`config.mk`:
```
export PLATFORM = asap7
export DESIGN_NAME = fp_divsqrt_flat
export DESIGN_NICKNAME = d
export VERILOG_FILES = /design/src/rtl/fp_pkg.sv /design/src/rtl/fp_divsqrt_if.sv /design/src/rtl/fp_classify.sv /design/src/rtl/fp_divsqrt.sv /design/src/flat_wrapper.sv
export SDC_FILE = /design/constraint.sdc
export NUM_CORES = 1
export LEC_CHECK = 0
export ABC_AREA = 1
export BUFFER_PORTS_ARGS = -buffer_cell BUFx2_ASAP7_75t_R
export CORE_AREA = 0.5 0.5 24.6 29.5
export CORNER = WC
export CTS_CLUSTER_DIAMETER = 40
export DETAILED_ROUTE_END_ITERATION = 10
export DIE_AREA = 0 0 25.1 30
export GPL_TIMING_DRIVEN = 1
export PLACE_DENSITY = 0.63
export SYNTH_ARGS = -nofsm -noshare
export SYNTH_HDL_FRONTEND = slang
export SYNTH_SLANG_ARGS = --single-unit
```
`constraint.sdc`:
```
# times in ps, capacitances in fF
create_clock -name clk -period 1020 [get_ports clk]
set_input_delay 204 -clock clk [delete_from_list [all_inputs] [get_ports clk]]
set_output_delay 204 -clock clk [all_outputs]
set_load 0.5 [all_outputs]
```
`src/rtl/fp_pkg.sv`:
```
// Shared types and constants for the FP divide/sqrt unit.
// Latency: n/a (package).
// Backpressure: n/a (package).
package fp_pkg;

  typedef enum logic [1:0] {S_IDLE, S_PREP, S_ITER, S_ROUND} state_t;

  typedef enum logic [2:0] {CLS_ZERO, CLS_NORM, CLS_INF, CLS_QNAN, CLS_SNAN} cls_t;

  // fflags bit positions {NV,DZ,OF,UF,NX}
  localparam int FF_NV = 4;
  localparam int FF_DZ = 3;
  localparam int FF_OF = 2;
  localparam int FF_UF = 1;
  localparam int FF_NX = 0;

  localparam logic [31:0] CNAN32 = 32'h7fc0_0000;
  localparam logic [63:0] CNAN64 = 64'h7ff8_0000_0000_0000;

  function automatic int fw_of(input int w);
    return (w == 64) ? 52 : 23;
  endfunction

  function automatic int ew_of(input int w);
    return (w == 64) ? 11 : 8;
  endfunction

  function automatic int bias_of(input int w);
    return (1 << (ew_of(w) - 1)) - 1;
  endfunction

endpackage

```
`src/rtl/fp_divsqrt_if.sv`:
```
// Request/response bundle between the FP pipe and the divide/sqrt unit.
// Latency: n/a (wiring only).
// Backpressure: start is honoured only while ready=1; no queueing.
interface fp_divsqrt_if #(
  parameter int W            = 32,
  parameter int LG_ROB_WIDTH = 1,
  parameter int LG_PRF_WIDTH = 1
);
  logic                    start;
  logic                    is_sqrt;
  logic [W-1:0]            a;
  logic [W-1:0]            b;
  logic [LG_ROB_WIDTH-1:0] rob_ptr_in;
  logic [LG_PRF_WIDTH-1:0] dst_ptr_in;
  logic                    flush;
  logic                    ready;
  logic                    active;
  logic                    valid;
  logic [W-1:0]            y;
  logic [4:0]              fflags;
  logic [LG_ROB_WIDTH-1:0] rob_ptr_out;
  logic [LG_PRF_WIDTH-1:0] dst_ptr_out;

  modport master (
    output start, is_sqrt, a, b, rob_ptr_in, dst_ptr_in, flush,
    input  ready, active, valid, y, fflags, rob_ptr_out, dst_ptr_out
  );

  modport slave (
    input  start, is_sqrt, a, b, rob_ptr_in, dst_ptr_in, flush,
    output ready, active, valid, y, fflags, rob_ptr_out, dst_ptr_out
  );
endinterface

```
`src/rtl/fp_classify.sv`:
```
// Splits an IEEE operand into class, sign, biased exponent and hidden-bit mantissa (subnormals flushed to zero).
// Latency: combinational.
// Backpressure: none.
module fp_classify
  import fp_pkg::*;
#(
  parameter int W = 32
) (
  input  logic [W-1:0]         x,
  output cls_t                 cls,
  output logic                 sign,
  output logic [ew_of(W)-1:0]  expo,
  output logic [fw_of(W):0]    mant
);
  localparam int FW = fw_of(W);
  localparam int EW = ew_of(W);

  // decode fields; zero exponent (zero or subnormal) collapses to signed zero
  always_comb begin
    sign = x[W-1];
    expo = x[W-2:FW];
    mant = {1'b1, x[FW-1:0]};
    cls  = CLS_NORM;
    if (x[W-2:FW] == '0) begin
      cls  = CLS_ZERO;
      expo = '0;
      mant = '0;
    end else if (x[W-2:FW] == {EW{1'b1}}) begin
      if (x[FW-1:0] == '0)  cls = CLS_INF;
      else if (x[FW-1])     cls = CLS_QNAN;
      else                  cls = CLS_SNAN;
    end
  end
endmodule

```
`src/rtl/fp_divsqrt.sv`:
```
// IEEE binary32/64 divide and square root, RNE rounding, RISC-V fflags, shared radix-2 recurrence.
// Latency: FW+4 cycles accept-to-valid for normal operands, 2 cycles for special operands.
// Backpressure: one op at a time; start ignored while busy, flush aborts and suppresses valid.
module fp_divsqrt
  import fp_pkg::*;
#(
  parameter int W            = 32,
  parameter int LG_ROB_WIDTH = 1,
  parameter int LG_PRF_WIDTH = 1
) (
  input  logic        clk,
  input  logic        reset,
  fp_divsqrt_if.slave io
);
  localparam int FW   = fw_of(W);
  localparam int EW   = ew_of(W);
  localparam int Q    = FW + 2;        // integer bit + FW fraction bits + guard
  localparam int RW   = Q + 2;         // remainder width, covers both div and sqrt bounds
  localparam int XW   = EW + 2;        // signed exponent, cannot wrap
  localparam int CW   = $clog2(Q);
  localparam logic signed [XW-1:0] BIAS_X = XW'(bias_of(W));
  localparam logic signed [XW-1:0] EMAX_X = XW'((1 << EW) - 1);
  localparam logic [63:0]  CNAN_WIDE = (W == 64) ? CNAN64 : {32'd0, CNAN32};
  localparam logic [W-1:0] CNAN      = CNAN_WIDE[W-1:0];
  localparam logic [W-1:0] INF       = {1'b0, {EW{1'b1}}, {FW{1'b0}}};

  state_t                  state_q, state_d;
  logic [W-1:0]            a_q, a_d, b_q, b_d;
  logic                    sqrt_q, sqrt_d;
  logic [LG_ROB_WIDTH-1:0] rob_q, rob_d, rob_out_q, rob_out_d;
  logic [LG_PRF_WIDTH-1:0] dst_q, dst_d, dst_out_q, dst_out_d;
  logic [RW-1:0]           rem_q, rem_d;
  logic [Q-1:0]            quo_q, quo_d;
  logic [2*Q-1:0]          opnd_q, opnd_d;   // divisor (div) or radicand bit pairs (sqrt)
  logic [CW-1:0]           cnt_q, cnt_d;
  logic signed [XW-1:0]    exp_q, exp_d;
  logic                    sign_q, sign_d, spec_q, spec_d, valid_q, valid_d;
  logic [W-1:0]            spec_y_q, spec_y_d, y_q, y_d;
  logic [4:0]              spec_f_q, spec_f_d, fflags_q, fflags_d;

  cls_t          cls_a, cls_b;
  logic          sa, sb;
  logic [EW-1:0] ea, eb;
  logic [FW:0]   ma, mb;

  fp_classify #(.W(W)) u_cls_a (.x(a_q), .cls(cls_a), .sign(sa), .expo(ea), .mant(ma));
  fp_classify #(.W(W)) u_cls_b (.x(b_q), .cls(cls_b), .sign(sb), .expo(eb), .mant(mb));

  logic       spec_hit, a_nan, b_nan, any_snan, dsign;
  logic [W-1:0] spec_res;
  logic [4:0] spec_flg;

  // special-operand result, decided from the captured operands during PREP
  always_comb begin
    spec_hit = 1'b1;
    spec_res = CNAN;
    spec_flg = '0;
    a_nan    = (cls_a == CLS_QNAN) || (cls_a == CLS_SNAN);
    b_nan    = (cls_b == CLS_QNAN) || (cls_b == CLS_SNAN);
    any_snan = (cls_a == CLS_SNAN) || (cls_b == CLS_SNAN);
    dsign    = sa ^ sb;
    if (sqrt_q) begin
      if (a_nan)                   spec_flg[FF_NV] = (cls_a == CLS_SNAN);
      else if (cls_a == CLS_ZERO)  spec_res = {sa, {(W-1){1'b0}}};
      else if (sa)                 spec_flg[FF_NV] = 1'b1;
      else if (cls_a == CLS_INF)   spec_res = INF;
      else                         spec_hit = 1'b0;
    end else begin
      if (a_nan || b_nan) begin
        spec_flg[FF_NV] = any_snan;
      end else if ((cls_a == CLS_ZERO && cls_b == CLS_ZERO) ||
                   (cls_a == CLS_INF  && cls_b == CLS_INF)) begin
        spec_flg[FF_NV] = 1'b1;
      end else if (cls_a == CLS_INF) begin
        spec_res = {dsign, INF[W-2:0]};
      end else if (cls_b == CLS_ZERO) begin
        spec_res        = {dsign, INF[W-2:0]};
        spec_flg[FF_DZ] = 1'b1;
      end else if (cls_b == CLS_INF || cls_a == CLS_ZERO) begin
        spec_res = {dsign, {(W-1){1'b0}}};
      end else begin
        spec_hit = 1'b0;
      end
    end
  end

  logic signed [XW-1:0] ea_x, eb_x, eunb, ediv, esq;
  logic                 m_lt;
  logic [FW+1:0]        rad;

  // exponent and mantissa alignment so the recurrence result lands in [1,2)
  always_comb begin
    ea_x = $signed({2'b00, ea});
    eb_x = $signed({2'b00, eb});
    eunb = ea_x - BIAS_X;
    m_lt = ma < mb;
    ediv = ea_x - eb_x + BIAS_X - $signed({{(XW-1){1'b0}}, m_lt});
    esq  = (eunb >>> 1) + BIAS_X;
    rad  = eunb[0] ? {ma, 1'b0} : {1'b0, ma};
  end

  logic             d_ge, s_ge;
  logic [RW-1:0]    d_rem, s_nrem;
  logic [RW+1:0]    s_rem, s_trial;

  // one restoring step: divide subtracts the divisor, sqrt subtracts 4*root+1
  always_comb begin
    d_ge    = rem_q >= opnd_q[RW-1:0];
    d_rem   = (d_ge ? (rem_q - opnd_q[RW-1:0]) : rem_q) << 1;
    s_rem   = {rem_q, opnd_q[2*Q-1 -: 2]};
    s_trial = {2'b00, quo_q, 2'b01};
    s_ge    = s_rem >= s_trial;
    s_nrem  = s_ge ? RW'(s_rem - s_trial) : RW'(s_rem);
  end

  logic                 g, st, up, carry;
  logic [FW:0]          mant;
  logic [FW+1:0]        msum;
  logic [FW-1:0]        frac;
  logic signed [XW-1:0] er;
  logic [W-1:0]         rnd_y;
  logic [4:0]           rnd_f;

  // round to nearest even, then overflow / flush-to-zero range checks
  always_comb begin
    g     = quo_q[0];
    st    = |rem_q;
    mant  = quo_q[Q-1:1];
    up    = g & (st | mant[0]);
    msum  = {1'b0, mant} + {{(FW+1){1'b0}}, up};
    carry = msum[FW+1];
    frac  = carry ? msum[FW:1] : msum[FW-1:0];
    er    = exp_q + $signed({{(XW-1){1'b0}}, carry});
    rnd_f = '0;
    rnd_f[FF_NX] = g | st;
    rnd_y = {sign_q, er[EW-1:0], frac};
    if (er >= EMAX_X) begin
      rnd_y = {sign_q, INF[W-2:0]};
      rnd_f[FF_OF] = 1'b1;
      rnd_f[FF_NX] = 1'b1;
    end else if (er <= '0) begin
      rnd_y = {sign_q, {(W-1){1'b0}}};
      rnd_f[FF_UF] = 1'b1;
      rnd_f[FF_NX] = 1'b1;
    end
  end

  // control FSM: next state and all register next-values
  always_comb begin
    state_d   = state_q;   a_d      = a_q;      b_d      = b_q;
    sqrt_d    = sqrt_q;    rob_d    = rob_q;    dst_d    = dst_q;
    rem_d     = rem_q;     quo_d    = quo_q;    opnd_d   = opnd_q;
    cnt_d     = cnt_q;     exp_d    = exp_q;    sign_d   = sign_q;
    spec_d    = spec_q;    spec_y_d = spec_y_q; spec_f_d = spec_f_q;
    y_d       = y_q;       fflags_d = fflags_q; valid_d  = 1'b0;
    rob_out_d = rob_out_q; dst_out_d = dst_out_q;
    case (state_q)
      S_IDLE: if (io.start) begin
        a_d = io.a;  b_d = io.b;  sqrt_d = io.is_sqrt;
        rob_d = io.rob_ptr_in;  dst_d = io.dst_ptr_in;
        state_d = S_PREP;
      end
      S_PREP: begin
        spec_d   = spec_hit;
        spec_y_d = spec_res;
        spec_f_d = spec_flg;
        sign_d   = sqrt_q ? 1'b0 : dsign;
        exp_d    = sqrt_q ? esq : ediv;
        quo_d    = '0;
        cnt_d    = CW'(Q - 1);
        if (sqrt_q) begin
          rem_d  = '0;
          opnd_d = {rad, {(FW+2){1'b0}}};
        end else begin
          rem_d  = m_lt ? {2'b00, ma, 1'b0} : {3'b000, ma};
          opnd_d = {{(FW+3){1'b0}}, mb};
        end
        state_d = spec_hit ? S_ROUND : S_ITER;
      end
      S_ITER: begin
        rem_d  = sqrt_q ? s_nrem : d_rem;
        quo_d  = {quo_q[Q-2:0], sqrt_q ? s_ge : d_ge};
        opnd_d = sqrt_q ? (opnd_q << 2) : opnd_q;
        cnt_d  = cnt_q - CW'(1);
        if (cnt_q == '0) state_d = S_ROUND;
      end
      S_ROUND: begin
        valid_d   = 1'b1;
        y_d       = spec_q ? spec_y_q : rnd_y;
        fflags_d  = spec_q ? spec_f_q : rnd_f;
        rob_out_d = rob_q;
        dst_out_d = dst_q;
        state_d   = S_IDLE;
      end
      default: state_d = S_IDLE;
    endcase
    if (io.flush) begin
      state_d   = S_IDLE;
      valid_d   = 1'b0;
      y_d       = y_q;
      fflags_d  = fflags_q;
      rob_out_d = rob_out_q;
      dst_out_d = dst_out_q;
    end
  end

  // state and datapath registers, synchronous reset
  always_ff @(posedge clk) begin
    if (reset) begin
      state_q <= S_IDLE;  a_q <= '0;  b_q <= '0;  sqrt_q <= 1'b0;
      rob_q <= '0;  dst_q <= '0;  rem_q <= '0;  quo_q <= '0;  opnd_q <= '0;
      cnt_q <= '0;  exp_q <= '0;  sign_q <= 1'b0;  spec_q <= 1'b0;
      spec_y_q <= '0;  spec_f_q <= '0;  y_q <= '0;  fflags_q <= '0;
      valid_q <= 1'b0;  rob_out_q <= '0;  dst_out_q <= '0;
    end else begin
      state_q <= state_d;  a_q <= a_d;  b_q <= b_d;  sqrt_q <= sqrt_d;
      rob_q <= rob_d;  dst_q <= dst_d;  rem_q <= rem_d;  quo_q <= quo_d;  opnd_q <= opnd_d;
      cnt_q <= cnt_d;  exp_q <= exp_d;  sign_q <= sign_d;  spec_q <= spec_d;
      spec_y_q <= spec_y_d;  spec_f_q <= spec_f_d;  y_q <= y_d;  fflags_q <= fflags_d;
      valid_q <= valid_d;  rob_out_q <= rob_out_d;  dst_out_q <= dst_out_d;
    end
  end

  assign io.ready       = (state_q == S_IDLE);
  assign io.active      = (state_q != S_IDLE);
  assign io.valid       = valid_q;
  assign io.y           = y_q;
  assign io.fflags      = fflags_q;
  assign io.rob_ptr_out = rob_out_q;
  assign io.dst_ptr_out = dst_out_q;
endmodule

```
`src/flat_wrapper.sv`:
```
// flat-port wrapper written by rule: the top's interface ports become plain ports
module fp_divsqrt_flat import fp_pkg::*;
#(
  parameter int W            = 32,
  parameter int LG_ROB_WIDTH = 1,
  parameter int LG_PRF_WIDTH = 1
)
  (clk, reset, io_start, io_is_sqrt, io_a, io_b, io_rob_ptr_in, io_dst_ptr_in, io_flush, io_ready, io_active, io_valid, io_y, io_fflags, io_rob_ptr_out, io_dst_ptr_out);
  fp_divsqrt_if #(.W(W), .LG_ROB_WIDTH(LG_ROB_WIDTH), .LG_PRF_WIDTH(LG_PRF_WIDTH)) io_i ();
  input  logic clk;
  input  logic reset;
  input wire logic [$bits(io_i.start)-1:0] io_start;
  input wire logic [$bits(io_i.is_sqrt)-1:0] io_is_sqrt;
  input wire logic [$bits(io_i.a)-1:0] io_a;
  input wire logic [$bits(io_i.b)-1:0] io_b;
  input wire logic [$bits(io_i.rob_ptr_in)-1:0] io_rob_ptr_in;
  input wire logic [$bits(io_i.dst_ptr_in)-1:0] io_dst_ptr_in;
  input wire logic [$bits(io_i.flush)-1:0] io_flush;
  output wire logic [$bits(io_i.ready)-1:0] io_ready;
  output wire logic [$bits(io_i.active)-1:0] io_active;
  output wire logic [$bits(io_i.valid)-1:0] io_valid;
  output wire logic [$bits(io_i.y)-1:0] io_y;
  output wire logic [$bits(io_i.fflags)-1:0] io_fflags;
  output wire logic [$bits(io_i.rob_ptr_out)-1:0] io_rob_ptr_out;
  output wire logic [$bits(io_i.dst_ptr_out)-1:0] io_dst_ptr_out;
  assign io_i.start = io_start;
  assign io_i.is_sqrt = io_is_sqrt;
  assign io_i.a = io_a;
  assign io_i.b = io_b;
  assign io_i.rob_ptr_in = io_rob_ptr_in;
  assign io_i.dst_ptr_in = io_dst_ptr_in;
  assign io_i.flush = io_flush;
  assign io_ready = io_i.ready;
  assign io_active = io_i.active;
  assign io_valid = io_i.valid;
  assign io_y = io_i.y;
  assign io_fflags = io_i.fflags;
  assign io_rob_ptr_out = io_i.rob_ptr_out;
  assign io_dst_ptr_out = io_i.dst_ptr_out;
  fp_divsqrt #(.W(W), .LG_ROB_WIDTH(LG_ROB_WIDTH), .LG_PRF_WIDTH(LG_PRF_WIDTH)) u_core (.clk(clk), .reset(reset), .io(io_i));
endmodule
```
== Word-level counts from Yosys, hierarchy flattened ==
Index checks and enable logic that the tools add are counted.
Word-level totals
  register bits: 262
  input bits: 71
  output and inout bits: 42
Operators by class
  add/subtract/negate cells: 10
  $lt $le $gt $ge: 5
  equal/unequal tests: 14
  multiplexer cells: 72
  bitwise operators: 5
  reduce and logical (&&, ||, !) cells: 24
Operators with widths (number)
  32-bit two-way mux: 10
  50-bit two-way mux: 2
  50-bit one-hot mux with 2 select lines: 1
  27-bit two-way mux: 3
  31-bit two-way mux: 2
  27-bit one-hot mux with 2 select lines: 1
  25-bit two-way mux: 2
  25-bit one-hot mux with 2 select lines: 1
  24-bit two-way mux: 2
  23-bit zero test: 2
  23-bit two-way mux: 2
  29-bit by 27-bit greater-or-equal comparator with 1-bit output: 1
  1-bit two-way mux: 28
  27-bit greater-or-equal comparator: 1
  27-bit OR reduction: 1
  27-bit subtractor: 1
  26-bit two-way mux: 1
  26-bit subtractor: 1
  24-bit by 1-bit adder with 25-bit output: 1
  24-bit less-than comparator: 1
  3-bit two-way mux: 8
  8-bit equality test, second input constant: 2
  8-bit zero test: 2
  8-bit two-way mux: 2
  other kinds (32): 52

== Longest topological paths before layout ==
Gate-level depths: netlist of run 1.
  word-level depth: 14
  gate-level depth with buffers: 19
  depth with buffers taken out: 17

== Modules after synthesis ==
Synthesis of run 1 repeated with hierarchy kept, for this count alone.
Unflattened totals
  cell total of the unflattened synthesis: 2645
  area total of the unflattened synthesis: 292.431 um^2
Modules (own cells, without submodules)
  fp_divsqrt: times used 1, cells an instance 2501, area each 277.384 um^2
  fp_classify: times used 2, cells an instance 72, area each 7.523 um^2

== Worst setup path after synthesis of run 1 ==
Ideal clock, no wire load.
  kind: register to register
  start: register u_core.a_q[23]
  end: register u_core.exp_q[9]
  data arrival time: 837.0 ps
  data required time: 990.0 ps
  path slack: 153.1 ps
  cell stages (with the launch flop): 20
  path buffers: 3
  clock period less this slack: 866.9 ps
  cells stage by stage: DFFHQNx1 BUFx2 BUFx2 BUFx2 NAND2x1 FAx1 INVx1 FAx1 FAx1 FAx1 INVx1 FAx1 INVx1 FAx1 INVx1 FAx1 AOI21x1 NOR2x1 NAND2x1 AOI21x1
On the way
  cells in the longest elaborated chain, start to end: 6
Ends and longest elaborated chain
  start: declaration: line fp_divsqrt.sv:28  | logic [W-1:0] a_q, a_d, b_q, b_d;
  start signal: assignment: line fp_divsqrt.sv:210  | state_q <= S_IDLE; a_q <= '0; b_q <= '0; sqrt_q <= 1'b0;
  start signal: assignment: line fp_divsqrt.sv:216  | state_q <= state_d; a_q <= a_d; b_q <= b_d; sqrt_q <= sqrt_d;
  8-bit zero test: line fp_classify.sv:24  | if (x[W-2:FW] == '0) begin
  8-bit two-way mux: line fp_classify.sv:24
  8-bit by 8-bit subtractor with 9-bit output: line fp_divsqrt.sv:97  | ediv = ea_x - eb_x + BIAS_X - $signed({{(XW-1){1'b0}}, m_lt});
  10-bit by 8-bit adder with 10-bit output: line fp_divsqrt.sv:97
  10-bit by 2-bit subtractor with 10-bit output: line fp_divsqrt.sv:97
  10-bit two-way mux (*): line fp_divsqrt.sv:168  | exp_d = sqrt_q ? esq : ediv;
  end signal: assignment: line fp_divsqrt.sv:218  | cnt_q <= cnt_d; exp_q <= exp_d; sign_q <= sign_d; spec_q <= spec_d;
  end: declaration: line fp_divsqrt.sv:36  | logic signed [XW-1:0] exp_q, exp_d;
Mark *: on every way between the ends. The rest lies on a longest branch, timed or not.
A chain may end at the register's enable or synchronous reset.

== Worst setup path after layout of run 1 ==
  start: register u_core.a_q[23]
  end: register u_core.rem_q[17]
On the way
  cells in the longest elaborated chain, start to end: 6
Ends and longest elaborated chain
  8-bit zero test (*): line fp_classify.sv:24
  24-bit two-way mux (*): line fp_classify.sv:24
  24-bit less-than comparator: line fp_divsqrt.sv:96  | m_lt = ma < mb;
  25-bit two-way mux (*): line fp_divsqrt.sv:175  | rem_d = m_lt ? {2'b00, ma, 1'b0} : {3'b000, ma};
  27-bit two-way mux (*): line fp_divsqrt.sv:171  | if (sqrt_q) begin
  27-bit one-hot mux with 2 select lines (*): line fp_divsqrt.sv:157  | case (state_q)
  end signal: assignment: line fp_divsqrt.sv:217  | rob_q <= rob_d; dst_q <= dst_d; rem_q <= rem_d; quo_q <= quo_d; opnd_q <= opnd_d;
  end: declaration: line fp_divsqrt.sv:32  | logic [RW-1:0] rem_q, rem_d;
Marks and branches as above.

==> results of run 1 <==
## kinds of logic after synthesis
kind of cell,share of synthesized area (%)
compound gates,31.6
xor+xnor,7.60
fa+ha+maj,1.22
buf+inv,11.8
flops,24.8
simple gates,23.0
## state kept, by name (all words and copies together), names as in the netlist, 3 cells and up
register / count
u_core.a_q: 32
u_core.b_q: 32
u_core.cnt_q: 5
u_core.exp_q: 10
u_core.io.fflags: 5
u_core.io.y: 32
u_core.opnd_q: 50
u_core.quo_q: 25
u_core.rem_q: 27
u_core.spec_y_q: 3
## critical path: cells and delay by family (launching register included)
family / cells / cell delay, ps
flip-flops: 1 / 100
AND/OR/NAND/NOR: 8 / 453
buffers and inverters: 2 / 141
AO/OA/AOI/OAI: 6 / 142
## cell usage in the layout, fill, tap and decap left out, drive strengths merged, types with 12 or more instances in the layout
master,n
AND2,129
AO32,21
OR2,12
NOR2,171
INV,358
OAI22,17
AO22,26
AOI21,167
AO21,205
AOI221,21
OA21,106
AND3,37
DFFHQN,233
NAND2,165
XNOR2,55
BUF,154
OAI21,111
XOR2,75
OA211,85
OR3,117
NAND3,19
AND4,13
## cell usage after synthesis (all sizes together) (55+ instances only)
library cell | number | area (um^2)
AND2 | 129 | 11.4
AO21 | 205 | 17.9
AOI21 | 167 | 19.5
BUF | 220 | 16.8
DFFHQN | 233 | 67.9
INV | 355 | 15.7
NAND2 | 165 | 15.1
NOR2 | 171 | 15.5
OA21 | 106 | 10.8
OA211 | 85 | 9.91
OAI21 | 111 | 12.9
OR3 | 117 | 10.2
XNOR2 | 55 | 8.82
XOR2 | 75 | 12.0
## report_power, final
group / switching [W] / leakage [nW] / internal, W
Sequential: 0.0000197 / 618 / 0.000232
Combinational: 0.000213 / 2750 / 0.000167
Clock: 0.0000801 / 131 / 0.0000936
Total: 0.000313 / 3490 / 0.000492
## worst min path at each step
stage / to / slack [ps] / cells past startpoint
floorplan: u_core.io.fflags[0] / 74 / 1
global placement: u_core.io.fflags[0] / 77 / 1
detailed placement: u_core.io.fflags[0] / 78 / 1
CTS: u_core.io.fflags[0] / 78 / 1
global route: u_core.io.fflags[0] / 82 / 1
finish: u_core.io.fflags[0] / 77 / 1
## area by class of cell
type	count	area (um^2)
fill	3448	414
multi-input combinational	1607	174
sequential	233	68.0
inverter	355	15.8
timing repair buffer	131	9.70
tap	214	6.24
clock buffer	23	5.76
clock inverter	4	0.714
## metrics by stage
step                      cell area, um^2  setup slack (ps)  power (W)
after floorplan                       274               153   0.000605
after global placement                274               170   0.000635
after detailed placement              274               147   0.000638
after CTS                             280               137   0.000808
after global routing                  280              88.2   0.000834
final                                 280               128   0.000808
## routing by layer
layer	part of all wire, %	GRT usage (%)
M2	40	24.8
M3	50	21.7
M4	7.2	1.54
M5	2.2	1.58
M6	0	0
M7	0	0
==> flow_summary.yaml, run 1 <==
pwr:
  p_leak_nw: 3490
  pwr_density_cell_nw_per_um2: 2880
  peakVddDrop_uv: 1570
global_route:
  grt_pass1_vias: 18200
  grtUsageTotal_pct: 10.3
  overflow: 0
  grt_pass1_wl_mm: 10.1
  grt_max_degree: 73
setup_path:
  critPathCaptureType: "flop"
  r2r_slack_ps: 128
  crit_type: "flop to flop"
  crit_chain: "NAND2x2 -> NOR2x2 -> NAND2x2 -> NAND2x1 -> INVx1 -> NAND2x1 -> AOI21x1 -> AOI21x1 -> OAI21x1 -> AOI21x1 -> NAND2x2 -> BUFx3 -> NOR2x1 -> OAI22x1 -> NOR2x1 -> AOI21x1"
  cp_slowest_cell: "NAND2x2"
  crit_required_ps: 1111
  critPathMaxFanout: 30
  worstPathArrival_ps: 983
  crit_top_cell: "AOI21x1"
  rr_endpoint: "u_core.rem_q[17]"
  max_stage_delay_ps: 115
  r2r_cells: 16
  startpoint_type: "flop"
  r2r-start: "u_core.a_q[23]"
  crit_end: "u_core.rem_q[17]"
  crit_start: "u_core.a_q[23]"
clock_network:
  hold_buffers: 0
  post-cts-setup-buffer-count: 0
  cts_resized: 0
  cts_tree: "done"
  clock-root-buffer: "BUFx8"
  htree_levels: 1
  numCtsBuffers: 16
  numClockSinks: 233
  cts_buffer_depth: 3
  clk_latency_ps: 124
  clkSlewWorstSetupHoldPaths_ps: 23
timing:
  relSlewSlack_pct: 10.3
  layout_min_cycle_time_ps: 892
  timing.fmax_mhz: 1120
  setup_viol: 0
  period_share_pct: 87.5
  rsz0062_at_grt: "false"
  slew_viol_final: 0
  hold_viol: 0
  holdWs_ps: 76.7
  fin_tns_setup_ps: 0
  fin_skew_ps: 13.3
  worst_pin_slew_ps: 287
yosys:
  syn_area_um2: 274
  yosysUniqueCellTypes: 40
  async_reset_ff_share_pct: 0
  seq_area_frac_synth_pct: 24.8
  netlist_instances: 2415
  ys.flop_type: "DFFHQNx1"
  postSynthAreaPerCell_um2: 0.114
  syn_nets: 2496
  ys_warn_count: 1
  ys_ff_latch: 233
floorplan:
  fp.dieH_um: 30
  die_width_um: 25.1
  ios: 113
  die_area_um2: 753
  start_util_pct: 39.5
  coreArea_um2: 694
  rows: 107
route:
  wl_m3_mm: 3.29
  viasPerCell: 7.77
  drt-total-wl_mm: 6.53
  drt-pass1-iter-count: 4
  routedWlPerCell_um: 2.54
  wl_m2_mm: 2.63
  drc: 0
  antenna_left: 0
  drtIter0Drc: 320
  vias: 19900
  wl_m4_um: 467
placement:
  dpl.hpwl_mm: 5.18
  gp_congestion: 0.578
  dp.cells: 2540
  io_buffers: 112
min_path:
  min_path_type: "flop to flop"
  hold_start: "u_core.io.fflags[0]"
final_layout:
  final_core_util_pct: 40.4
  drive_gt1_share_pct: 28.7
  area_growth_pct: 2.10
  fin_nets: 2425
  fin_cells: 2567
  diodes: 0
flow_run:
  cap_violations: 0
outcome:
  status: "complete, no violations"
(Power assumes the default switching activity.)
==> run 2: changes to the inputs <==
Settings changed: CELL_PAD_IN_SITES_DETAIL_PLACEMENT set to 0, CELL_PAD_IN_SITES_GLOBAL_PLACEMENT set to 1, PLACE_DENSITY 0.63 to 0.75.
==> run 2 against run 1 <==
Worst setup slack got worse by 2.4 ps. Clock skew is 0.50 ps lower. Clock power rose by 9%. Cell count is 0.16% higher. Global-route usage is 0.063 points lower. Hold slack got worse by 0.58 ps. Combinational power barely moved. Cell area grew 0.29%. Largest cell class unchanged. Highest routed layer unchanged.
==> flow_summary.yaml, run 2 (synthesized netlist as in run 1, its figures left out) <==
outcome:
  status: "complete, no violations"
floorplan:
  fp.dieH_um: 30
  start_util_pct: 39.5
  ios: 113
  die_width_um: 25.1
  rows: 107
  die_area_um2: 753
  coreArea_um2: 694
setup_path:
  worstPathArrival_ps: 984
  r2r_slack_ps: 125
  crit_start: "u_core.b_q[29]"
  worst_path_dominant_cell_family: "simple AND/OR/NAND/NOR gates"
  critPathCaptureType: "flop"
  crit_type: "flop to flop"
  critPathMaxFanout: 29
  crit_chain: "NAND2x1 -> NOR2x2 -> NAND2x2 -> INVx3 -> OAI21x1 -> OAI21x1 -> NOR2x1 -> NAND2x1 -> NOR3x1 -> NAND2x2 -> NAND2x2 -> BUFx3 -> NOR2x1 -> OAI22x1 -> NOR2x1 -> AOI21x1"
  startpoint_type: "flop"
  r2r-start: "u_core.b_q[29]"
  cp_slowest_cell: "DFFHQNx1"
  max_stage_delay_ps: 101
  path_buf_inv: 2
  crit_required_ps: 1110
clock_network:
  clock-root-buffer: "BUFx8"
  numClockSinks: 233
  hold_buffers: 0
  cts_buffer_depth: 3
  cts_tree: "done"
  numCtsBuffers: 16
  clk_latency_ps: 124
  htree_levels: 1
  cts_resized: 0
  clkSlewWorstSetupHoldPaths_ps: 23
  post-cts-setup-buffer-count: 0
timing:
  holdWs_ps: 76.1
  rsz0062_at_grt: "false"
  relSlewSlack_pct: 13.5
  fin_skew_ps: 12.8
  worst_pin_slew_ps: 277
  fin_tns_setup_ps: 0
  timing.fmax_mhz: 1120
  hold_viol: 0
  slew_viol_final: 0
  layout_min_cycle_time_ps: 895
  period_share_pct: 87.7
  setup_viol: 0
final_layout:
  final_cell_area_um2: 281
  max_flop_register: "u_core.opnd_q"
  area_growth_pct: 2.40
  fin_cells: 2571
  fin_nets: 2428
  fill_cells: 3442
  diodes: 0
  drive_gt1_share_pct: 28.9
  layout_commonest_cell: "INVx1"
  final_cell_mix: "INVx1, DFFHQNx1, AO21x1"
  largest_reg_flops: 50
route:
  route.top_layer_used: "M5"
  vias: 19800
  routedWlPerCell_um: 2.54
  viasPerCell: 7.68
  antenna_left: 0
  drt-total-wl_mm: 6.54
  wl_m3_mm: 3.31
  wl_m2_mm: 2.68
  drt-pass1-iter-count: 4
  drc: 0
  wl_m4_um: 426
  drtIter0Drc: 328
global_route:
  grt_pass1_wl_mm: 9.91
  grtUsageTotal_pct: 10.2
  overflow: 0
  grt_max_degree: 83
  grt_pass1_vias: 17900
placement:
  post_dp_cell_area_um2: 274
  gp_congestion: 0.595
  dpl.hpwl_mm: 5.22
  io_buffers: 112
  dp.cells: 2543
min_path:
  min_path_type: "flop to flop"
  hold_start: "u_core.io.fflags[0]"
pwr:
  peakVddDrop_uv: 1050
  pwr_density_cell_nw_per_um2: 2930
  p_leak_nw: 3520
  power_w: 0.000824
flow_run:
  cap_violations: 0
-- run 2: cell count changes in the layout (fill, tap and decap cells not counted), sizes merged --
cell	change
BUF	+3
CKINVDC	-1
INV	+2
-- run 2: where the power goes --
group          internal, W  switching [W]
combinational     0.000167       0.000213
sequential        0.000232      0.0000196
clock             0.000109      0.0000798
total             0.000508       0.000312
-- run 2: layout make-up --
type                       count  area [um^2]  share of cell area (%)
tap                          214         6.24                    2.22
clock inverter                 5        0.365                   0.130
inverter                     355         15.8                    5.62
clock buffer                  23         6.62                    2.36
multi-input combinational   1607          174                    61.9
sequential                   233         68.0                    24.2
timing repair buffer         134         9.99                    3.55
-- run 2: final timing paths --
check / to / depth (start not counted)
hold reg to reg: u_core.io.fflags[0] / 1
setup / recovery: u_core.rem_q[14] / 16
setup reg to reg: u_core.rem_q[14] / 16
hold / removal: u_core.io.fflags[0] / 1
-- run 2: stage by stage --
stage,utilization (%),setup slack [ps]
5_1_grt,40.5,87.1
3_5_place_dp,39.5,134
3_3_place_gp,39.5,140
6_report,40.5,125
2_1_floorplan,-,153
4_1_cts,40.5,125
-- run 2: layer usage --
metal	global-route usage, %	vias up
M6	0	0
M4	1.30	84
M1	-	7775
M5	1.54	0
M2	24.7	11000
M3	21.7	865
M7	0	-
==> run 3: changes to the inputs <==
Settings changed: CAP_MARGIN set to 20, CORE_AREA 0.5 0.5 24.6 29.5 to 0.5 0.5 25.3 30.5, DIE_AREA 0 0 25.1 30 to 0 0 25.8 31, SYNTH_HIERARCHICAL set to 1, SYNTH_MINIMUM_KEEP_SIZE set to 0.
==> run 3 against run 2 <==
Utilization increased by 0.19 points. Total power increased by 9.1%. Maximum frequency decreased by 2.0%. Sequential power decreased by 3%. Hold slack improved by 12 ps. Cell count increased by 8.7%. Area after synthesis increased by 6.5%. Via count increased by 6.1%. Flip-flop and latch count unchanged. Non-clock buffer count increased by 8. Critical path type unchanged. Critical endpoint is now u_core/rem_q[8]. Largest power group unchanged.
==> flow_summary.yaml, run 3 <==
outcome:
  status: "complete, no violations"
global_route:
  grtUsageTotal_pct: 10.1
  overflow: 0
  grt_max_degree: 85
  grt_pass1_vias: 19300
  grt_pass1_wl_mm: 10.4
yosys:
  ys_ff_latch: 233
  syn_area_um2: 292
  async_reset_ff_share_pct: 0
  synth_top_area_share_pct: 23.2
  netlist_top_cells_area: "DFFHQNx1, NOR2x1, AOI21x1"
  syn_nets: 2722
  ys_warn_count: 35
  yosys.area.top_type: "DFFHQNx1"
  seq_area_frac_synth_pct: 23.2
  yosysUniqueCellTypes: 42
  ys.flop_type: "DFFHQNx1"
  synth.most_common_cell: "INVx1"
  postSynthAreaPerCell_um2: 0.111
  netlist_instances: 2645
  synth_common_cells: "INVx1, NOR2x1, DFFHQNx1"
clock_network:
  hold_buffers: 0
  cts_tree: "done"
  clk_latency_ps: 126
  clock-root-buffer: "BUFx8"
  numCtsBuffers: 16
  numClockSinks: 233
  post-cts-setup-buffer-count: 0
  clkSlewWorstSetupHoldPaths_ps: 23
  cts_buffer_depth: 3
  htree_levels: 1
  cts_resized: 0
placement:
  io_buffers: 112
  dpl.hpwl_mm: 5.44
  gp_congestion: 0.594
setup_path:
  critPathMaxFanout: 35
  crit_required_ps: 1109
  critPathCaptureType: "flop"
  crit_type: "flop to flop"
  startpoint_type: "flop"
  worstPathArrival_ps: 1002
final_layout:
  layout_commonest_cell: "INVx1"
  drive_gt1_share_pct: 28.5
  fin_nets: 2642
  fill_cells: 3749
  final_cell_mix: "INVx1, NOR2x1, DFFHQNx1"
  diodes: 0
  largest_reg_flops: 50
  area_growth_pct: 2.17
  max_flop_register: "u_core/opnd_q"
route:
  antenna_left: 0
  drtIter0Drc: 394
  viasPerCell: 7.50
  vias: 21000
  route.top_layer_used: "M5"
  wl_m2_mm: 2.67
  routedWlPerCell_um: 2.43
  wl_m4_um: 439
  wl_m3_mm: 3.53
  drc: 0
  drt-total-wl_mm: 6.79
  drt-pass1-iter-count: 4
timing:
  fin_tns_setup_ps: 0
  relSlewSlack_pct: 12.7
  worst_pin_slew_ps: 279
  fin_skew_ps: 15.2
  slew_viol_final: 0
  setup_viol: 0
  holdWs_ps: 88.3
  hold_viol: 0
  timing.fmax_mhz: 1100
  layout_min_cycle_time_ps: 913
  period_share_pct: 89.5
  rsz0062_at_grt: "false"
pwr:
  internal_power_w: 0.000535
  seq_power_share_pct: 27.2
  p_clk_share_pct: 21.4
  comb_power_share_pct: 51.4
  pwr_density_cell_nw_per_um2: 3010
  p_leak_nw: 3760
  swShare_pct: 40.1
  peakVddDrop_uv: 1530
  p_switching_w: 0.000360
floorplan:
  die_width_um: 25.8
  die_area_um2: 800
  ios: 113
  start_util_pct: 39.8
  coreArea_um2: 735
  rows: 110
  fp.dieH_um: 31
min_path:
  min_path_type: "flop to flop"
flow_run:
  cap_violations: 0
[run 3: path summary, 6_finish.rpt]
| path | start | to | slack (ps) | cells past startpoint |
|---|---|---|---|---|
| worst min-delay path | u_core/opnd_q[44] | u_core/opnd_q[46] | 88 | 2 |
| worst max-delay path | u_core/a_q[30] | u_core/rem_q[8] | 107 | 19 |
| worst max register to register | u_core/a_q[30] | u_core/rem_q[8] | 107 | 19 |
| worst min register to register | u_core/opnd_q[44] | u_core/opnd_q[46] | 88 | 2 |
[run 3: area by class of cell]
type                            count  area [um^2]  share of cell area (%)
Sequential cell                   233         68.0                    22.7
Timing Repair Buffer              142         10.8                    3.60
Inverter                          466         20.5                    6.87
Multi-Input combinational cell   1706          186                    62.2
Tap cell                          220         6.42                    2.15
Clock buffer                       22         6.50                    2.18
Clock inverter                      6        0.802                   0.268
[run 3: per-layer routing]
metal,up-vias,global-route usage (%)
M7,-,0
M6,0,0
M5,0,1.66
M4,126,1.23
M3,1001,22.2
M2,11600,23.2
M1,8234,-
[run 3: power by group through the flow]
stage               clock network (W)  logic [W]  registers (W)
floorplan                           0   0.000421       0.000244
global placement                    0   0.000456       0.000251
detailed placement                  0   0.000458       0.000251
CTS                          0.000195   0.000460       0.000244
global route                 0.000202   0.000481       0.000245
finish                       0.000193   0.000462       0.000244
[run 3: metrics by stage]
stage          utilization, %  worst slack, ps  power (W)  cell area [um^2]  cells
2_1_floorplan               -              290   0.000665               292   2645
3_3_place_gp             39.7              142   0.000707               291   2767
3_5_place_dp             39.7              126   0.000709               291   2767
4_1_cts                  40.7              108   0.000899               299   2795
5_1_grt                  40.7             66.7   0.000928               299   2795
6_report                 40.7              107   0.000899               299   2795
[run 3: cell families after synthesis]
logic type,Yosys count,share of synthesized area (%)
flip-flops,233,23.2
AO/OA/AOI/OAI,781,29.5
AND/OR/NAND/NOR,760,25.1
XOR/XNOR,140,7.68
adder cells (fa/ha/maj),25,1.27
buffers and inverters,706,13.2
[run 3: critical path: stages (launching register included)]
cell	delay [ps]
DFFHQNx1	74
INVx1	53
NOR2x1	29
AND3x1	35
NAND2x2	73
AND2x2	67
INVx1	29
OR2x2	45
NAND3x1	30
INVx1	22
NAND2x1	20
NOR2x1	22
NAND2x1	25
NOR2x1	26
NOR2x1	85
BUFx5	107
NOR2x1	36
OAI22x1	30
AOI21x1	27
AOI21x1	20
